### src/rtl/acc_pkg.sv
// Shared encodings for the accumulator memory: bus ops, processor phases, FSM states.
package acc_pkg;

  localparam int unsigned DATA_W_DEFAULT = 32;

  localparam logic [1:0] OpNop   = 2'b00;
  localparam logic [1:0] OpFetch = 2'b01;
  localparam logic [1:0] OpSend  = 2'b10;

  localparam logic [1:0] PhaseA    = 2'd0;
  localparam logic [1:0] PhaseB    = 2'd1;
  localparam logic [1:0] PhaseSend = 2'd2;

  typedef enum logic [2:0] {
    StLoad,
    StArb,
    StWaitOp,
    StResp,
    StDone
  } mem_state_e;

endpackage

### src/rtl/rr_arbiter.sv
// Round-robin picker: first eligible index strictly after the pointer, as one-hot and index.
module rr_arbiter #(
  parameter int unsigned N_PROC = 4,
  parameter int unsigned IdxW   = (N_PROC > 1) ? $clog2(N_PROC) : 1
) (
  input  logic [N_PROC-1:0] eligible_i,
  input  logic [IdxW-1:0]   pointer_i,
  output logic [N_PROC-1:0] grant_o,
  output logic [IdxW-1:0]   grant_idx_o
);

  logic            found;
  logic [IdxW-1:0] sel;

  always_comb begin
    grant_o     = '0;
    grant_idx_o = '0;
    found       = 1'b0;
    sel         = '0;
    for (int unsigned i = 1; i <= N_PROC; i++) begin
      sel = IdxW'((32'(pointer_i) + i) % N_PROC);
      if (!found && eligible_i[sel]) begin
        found        = 1'b1;
        grant_o[sel] = 1'b1;
        grant_idx_o  = sel;
      end
    end
  end

endmodule

### src/rtl/accumulator_memory.sv
// Operand stack and bus master for the accumulator array.
// Define ACC_MEM_STATS_EN to build the saturating SEND counter behind op_count.
module accumulator_memory
  import acc_pkg::*;
#(
  parameter int unsigned N_PROC = 4,
  parameter int unsigned DATA_W = DATA_W_DEFAULT,
  parameter int unsigned DEPTH  = 64
) (
  input  logic              clk,
  input  logic              reset,
  input  logic              load_valid,
  input  logic [DATA_W-1:0] load_data,
  output logic              load_ready,
  input  logic              start,
  input  logic [N_PROC-1:0] req,
  output logic [N_PROC-1:0] grant,
  input  logic [1:0]        op,
  input  logic [DATA_W-1:0] write,
  output logic [DATA_W-1:0] read,
  output logic              signal,
  output logic              done,
  output logic [DATA_W-1:0] sum,
  output logic [15:0]       op_count
);

  localparam int unsigned CntW  = $clog2(DEPTH + 1);
  localparam int unsigned AddrW = (DEPTH > 1) ? $clog2(DEPTH) : 1;
  localparam int unsigned IdxW  = (N_PROC > 1) ? $clog2(N_PROC) : 1;
  localparam logic [CntW:0] FreeMin = 2;

  mem_state_e        state_q, state_d;
  logic [CntW-1:0]   count_q, count_d, reserved_q, reserved_d;
  logic [1:0]        phase_q [N_PROC];
  logic [1:0]        phase_d [N_PROC];
  logic [N_PROC-1:0] grant_q, grant_d;
  logic [IdxW-1:0]   last_q, last_d;
  logic [DATA_W-1:0] read_q, read_d, sum_q, sum_d;
  logic              signal_q, signal_d, done_q, done_d;

  logic [DATA_W-1:0] stack [DEPTH];
  logic              push_en;
  logic [DATA_W-1:0] push_data;
  logic              send_done;

  logic [N_PROC-1:0] eligible, arb_grant;
  logic [IdxW-1:0]   arb_idx;
  logic              all_idle;
  logic [CntW:0]     free_cnt;

  assign load_ready = (state_q == StLoad) && (count_q < CntW'(DEPTH));
  // Operands neither popped nor promised to a processor already holding an A.
  assign free_cnt   = {1'b0, count_q} - {1'b0, reserved_q};

  always_comb begin
    eligible = '0;
    all_idle = 1'b1;
    for (int unsigned i = 0; i < N_PROC; i++) begin
      eligible[i] = req[i] && ((phase_q[i] != PhaseA) || (free_cnt >= FreeMin));
      if (phase_q[i] != PhaseA) all_idle = 1'b0;
    end
  end

  rr_arbiter #(
    .N_PROC(N_PROC),
    .IdxW  (IdxW)
  ) u_arb (
    .eligible_i (eligible),
    .pointer_i  (last_q),
    .grant_o    (arb_grant),
    .grant_idx_o(arb_idx)
  );

  always_comb begin
    state_d    = state_q;
    count_d    = count_q;
    reserved_d = reserved_q;
    phase_d    = phase_q;
    grant_d    = grant_q;
    last_d     = last_q;
    read_d     = read_q;
    sum_d      = sum_q;
    signal_d   = 1'b0;
    done_d     = done_q;
    push_en    = 1'b0;
    push_data  = '0;
    send_done  = 1'b0;

    case (state_q)
      StLoad: begin
        if (load_valid && load_ready) begin
          push_en   = 1'b1;
          push_data = load_data;
          count_d   = count_q + CntW'(1);
        end
        if (start) state_d = (count_d < CntW'(2)) ? StDone : StArb;
      end
      StArb: begin
        if (count_q == CntW'(1) && reserved_q == '0 && all_idle) begin
          state_d = StDone;
        end else if (|arb_grant) begin
          grant_d = arb_grant;
          last_d  = arb_idx;
          if (phase_q[arb_idx] == PhaseA) reserved_d = reserved_q + CntW'(2);
          state_d = StWaitOp;
        end
      end
      StWaitOp: begin
        // Ops that do not match the granted processor's phase are dropped.
        case (op)
          OpFetch: begin
            if (phase_q[last_q] != PhaseSend) begin
              read_d           = stack[AddrW'(count_q - CntW'(1))];
              count_d          = count_q - CntW'(1);
              reserved_d       = reserved_q - CntW'(1);
              phase_d[last_q]  = phase_q[last_q] + 2'd1;
              signal_d         = 1'b1;
              state_d          = StResp;
            end
          end
          OpSend: begin
            if (phase_q[last_q] == PhaseSend) begin
              push_en          = 1'b1;
              push_data        = write;
              count_d          = count_q + CntW'(1);
              phase_d[last_q]  = PhaseA;
              signal_d         = 1'b1;
              send_done        = 1'b1;
              state_d          = StResp;
            end
          end
          default: ;
        endcase
      end
      StResp: begin
        grant_d = '0;
        state_d = StArb;
      end
      StDone: begin
        grant_d = '0;
        done_d  = 1'b1;
        sum_d   = (count_q == '0) ? '0 : stack[0];
      end
      default: state_d = StLoad;
    endcase
  end

  always_ff @(posedge clk or posedge reset) begin
    if (reset) begin
      state_q    <= StLoad;
      count_q    <= '0;
      reserved_q <= '0;
      phase_q    <= '{default: '0};
      grant_q    <= '0;
      last_q     <= IdxW'(N_PROC - 1);
      read_q     <= '0;
      sum_q      <= '0;
      signal_q   <= 1'b0;
      done_q     <= 1'b0;
    end else begin
      state_q    <= state_d;
      count_q    <= count_d;
      reserved_q <= reserved_d;
      phase_q    <= phase_d;
      grant_q    <= grant_d;
      last_q     <= last_d;
      read_q     <= read_d;
      sum_q      <= sum_d;
      signal_q   <= signal_d;
      done_q     <= done_d;
    end
  end

  // Contents need no reset: count_q alone decides what is live.
  always_ff @(posedge clk) begin
    if (push_en) stack[AddrW'(count_q)] <= push_data;
  end

  assign grant  = grant_q;
  assign read   = read_q;
  assign signal = signal_q;
  assign done   = done_q;
  assign sum    = sum_q;

`ifdef ACC_MEM_STATS_EN
  logic [15:0] op_count_q;

  always_ff @(posedge clk or posedge reset) begin
    if (reset) begin
      op_count_q <= '0;
    end else if (send_done && op_count_q != 16'hFFFF) begin
      op_count_q <= op_count_q + 16'd1;
    end
  end

  assign op_count = op_count_q;
`else
  logic unused_send_done;
  assign unused_send_done = send_done;
  assign op_count         = '0;
`endif

endmodule

### config.mk
export PLATFORM = ihp-sg13g2
export DESIGN_NAME = accumulator_memory
export DESIGN_NICKNAME = d
export VERILOG_FILES = /design/src/rtl/acc_pkg.sv /design/src/rtl/rr_arbiter.sv /design/src/rtl/accumulator_memory.sv
export SDC_FILE = /design/constraint.sdc
export NUM_CORES = 2
export LEC_CHECK = 0
export BUFFER_PORTS_ARGS = -buffer_cell sg13g2_buf_4
export CAP_MARGIN = 20
export CORE_ASPECT_RATIO = 2
export CORE_MARGIN = 35
export CORE_UTILIZATION = 46
export DETAILED_ROUTE_END_ITERATION = 6
export GPL_TIMING_DRIVEN = 0
export PLACE_DENSITY_LB_ADDON = 0.05
export SYNTH_ARGS = -nofsm -noshare
export SYNTH_HDL_FRONTEND = slang
export SYNTH_SLANG_ARGS = --single-unit
### constraint.sdc
create_clock -name clk -period 2.67 [get_ports clk]
set_input_delay 0.267 -clock clk [delete_from_list [all_inputs] [get_ports clk]]
set_output_delay 0.267 -clock clk [all_outputs]
set_load 0.01 [all_outputs]
==> impl_metrics.csv <==
group,metric,value,unit
detailed_routing,wirelength,753000,um
finish,area_growth,28.8,%
worst_setup_path,rr_worst_depth,18,
worst_setup_path,critPathMaxStageDelay,0.32,ns
global_routing,grt_antenna_before_repair,45,
cts,cts_root_buffer,"buf_16",
cts,clk_latency,0.46,ns
cts,cts_tree,"done",
worst_setup_path,r2r_slack,-0.08,ns
logic_synthesis,synth_warnings,1,
timing,skew,0.0210,ns
logic_synthesis,yosys.area.top_type_share,58.5,%
die,die_w,512,um
detailed_routing,drc,0,
detailed_routing,wl_metal2,329000,um
place,io_buffers,143,
worst_setup_path,start_kind,"flop",
power_and_ir_drop,leakage,11400,nW
die,initial_core_util,46.4,%
detailed_routing,drt-pass1-iter-count,6,
cts,clock-sinks,2145,
timing,period_share,103,%
worst_setup_path,cp-end-kind,"flop",
status,violations,"max-fanout violations, negative setup slack",
logic_synthesis,yosys.area.top_type,"dfrbpq_1",
finish,fillCellCount,19400,
place,dpl.hpwl,631000,um
worst_setup_path,worstSetupPathType,"flop to flop",
worst_setup_path,r2r-start,"count_q[5]",
worst_setup_path,crit_path_top_delay_cell,"a221oi_1",
worst_setup_path,rr_endpoint,"reserved_q[1]",
cts,cts_buffers,342,
worst_setup_path,cpMostUsedCell,"buf_8",
logic_synthesis,synth_area,0.180,mm^2
die,fp.coreArea,0.387,mm^2
timing,worstMarginPinSlew,0.804,ns
die,tap_cells,0,
global_routing,grt_max_degree,11,
timing,finalMaxSlewViolations,0,
status,status,"finished with violations",
timing,drv_fanout,1,
detailed_routing,num_vias,92100,
cts,cts_htree_levels,6,
detailed_routing,metal4_length,159000,um
worst_setup_path,cp_max_fo,8,
place,finalWeightedCongestion,0.564,
timing,finalWorstSetupSlack,-0.0765,ns
cts,cts_buffer_depth,4,
die,dieArea,0.488,mm^2
logic_synthesis,seq_area_frac_synth,58.5,%
detailed_routing,first_iter_violations,12200,
worst_setup_path,critical_path_arrival,3.03,ns
logic_synthesis,syn-instance-count,8936,
place,place_ws,-2.58,ns
logic_synthesis,synth_most_common_cell,"dfrbpq_1",
die,ios,161,
global_routing,grt_pass1_wl,953000,um
flow_run,maxCapViolations,0,
timing,period_needed,2.75,ns
detailed_routing,drtAntennaViolNets,0,
timing,fin_tns_setup,-0.426,ns
logic_synthesis,ys.flop_type,"dfrbpq_1",
timing,finalSetupViolCount,10,
global_routing,grt_pass1_vias,81400,
logic_synthesis,ys_ff_latch,2145,
finish,drive_above_1_share,15.6,%
detailed_routing,dr_wl_metal3,260000,um
cts,clk_pin_slew,0.03,ns
worst_setup_path,setup.worst_path.start,"count_q[5]",
detailed_routing,wl_per_cell,59.8,um
timing,maxSlewHeadroom,67.9,%
timing,finalHoldViolations,0,
timing,clock.fmax,364,MHz
die,fp-row-count,232,
worst_setup_path,crit_chain,"buf_2 > buf_8 > buf_2 > nor2b_2 > mux2_1 > a22oi_1 > a21o_1 > a221oi_1 > buf_8 > a21oi_2 > buf_8 > a221oi_1 > a21o_1 > and2_2 > mux4_1 > buf_8 > mux2_2 > nand4_1",
timing,rsz0062_at_grt,"true",
power_and_ir_drop,ir_worst_vdd,30.4,mV
detailed_routing,viasPerCell,7.32,
hold_path,hold_class,"input pin to flop",
global_routing,grt_overflow,0,
finish,nNetsFinal,12600,
logic_synthesis,ys_top_cells_by_area,"dfrbpq_1, mux4_1, o21ai_1",
hold_path,worstHoldStart,"load_data[6]",
worst_setup_path,crit_required,2.96,ns
global_routing,grt_usage,19.2,%
die,fp.dieH,953,um
worst_setup_path,cp-endpoint,"reserved_q[1]",
logic_synthesis,synth.avg_cell_area,20.1,um^2
power_and_ir_drop,p_per_area,504,mW/mm^2
logic_synthesis,synth_common_cells,"dfrbpq_1, o21ai_1, a21oi_1",
logic_synthesis,synthDistinctLibCells,40,
## cell type report
| type | instances | area [um^2] | area share (%) |
|---|---|---|---|
| antenna | 9 | 49.0 | 0.0212 |
| multi-input combinational | 5696 | 65000 | 28.1 |
| sequential | 2145 | 105000 | 45.4 |
| buffer | 986 | 12000 | 5.18 |
| clock inverter | 1 | 5.44 | 0.00235 |
| clock buffer | 394 | 17900 | 7.73 |
| timing repair buffer | 1215 | 15800 | 6.83 |
| tie | 2064 | 15000 | 6.48 |
| inverter | 76 | 450 | 0.195 |
## worst max-delay path, delay by kind of cell, from the launching register on
| kind | cells | cell delay (ns) |
|---|---|---|
| mux | 3 | 0.51 |
| compound gates | 6 | 0.83 |
| simple gates | 3 | 0.42 |
| buf+inv | 6 | 0.65 |
| flops | 1 | 0.17 |
## cells in the final DEF (no fill, tap or decap), types with 4 or more instances in the layout
cell / instances
buf_16: 487
a22oi_1: 113
nor4_1: 6
mux2_1: 154
inv_1: 73
dlygate4sd3_1: 5
and2_1: 26
antennanp: 9
nor3_1: 23
a21o_1: 10
nor2b_1: 17
xnor2_1: 12
o21ai_1: 1178
nor3_2: 5
nand2b_1: 91
nand2_1: 1133
dfrbpq_1: 2142
nand3_1: 18
mux4_1: 521
tiehi: 2048
buf_4: 538
buf_8: 186
a21oi_2: 13
nor2_1: 1120
buf_1: 677
nand2_2: 8
a221oi_1: 56
tielo: 16
a21oi_1: 1145
buf_2: 702
nor2_2: 11
nor2b_2: 4
or3_1: 16
## layer usage
metal	track usage [%]	up-vias	share of wire, %
Metal1	-	38600	-
Metal4	10.3	379	21
Metal3	23.5	7968	34
Metal2	45.6	45200	44
Metal5	0.267	-	0.71
## registers in the layout, indices dropped and copies added, names as in the netlist
| name | cells |
|---|---|
| last_q | 2 |
| signal | 1 |
| sum | 32 |
| state_q | 3 |
| phase_q | 8 |
| reserved_q | 7 |
| read | 32 |
| stack | 2048 |
| done | 1 |
| count_q | 7 |
| grant | 4 |
## kinds of logic (layout without fill, tap and decap cells)
kind of cell	count (synthesis)	in the layout	synth area share, %
DFF	2145	2145	58.5
muxes	676	676	12.6
AOI/OAI and AO/OA	2515	2515	13.0
buffers and inverters	1093	2672	5.32
other	2	2073	0.00809
xor gates and xnor gates	14	14	0.113
and+or+nand+nor	2491	2491	10.4
## timing repair
item                                    CTS  global route
setup buffers                           109            42
gates cloned                              0             0
hold buffers                              6             0
pin swaps                                35            30
endpoints found under the hold margin     5             0
setup endpoints to repair              2120          1749
gates resized for setup                1349           377
## how the worst min path moves through the flow
stage / end / slack (ns) / depth (start not counted)
final: stack[63][6] / 0.24 / 5
after floorplan: stack[20][0] / 0.26 / 2
after global placement: stack[53][20] / 0.27 / 2
after global routing: stack[7][20] / 0.008 / 4
after detailed placement: stack[60][20] / 0.27 / 2
after CTS: stack[61][20] / 0.03 / 5
## where the power goes
part | switching [mW] | total, mW | internal, mW
combinational | 21.0 | 38.6 | 17.6
sequential | 0.412 | 45.5 | 45.1
clock | 11.0 | 32.4 | 21.4
## metrics by stage
stage | area, um^2 | power [mW] | hold WS, ns | utilization, % | std cells
2_1_floorplan | 194000 | 62.3 | 0.260 | - | 11000
4_1_cts | 229000 | 115 | 0.0313 | 59.2 | 12600
3_3_place_gp | 197000 | 75.2 | 0.269 | 50.8 | 11100
6_report | 231000 | 116 | 0.243 | 59.7 | 12600
3_5_place_dp | 203000 | 78.5 | 0.274 | 52.5 | 12100
5_1_grt | 231000 | 118 | 0.00845 | 59.7 | 12600
(Power assumes the default switching activity.)
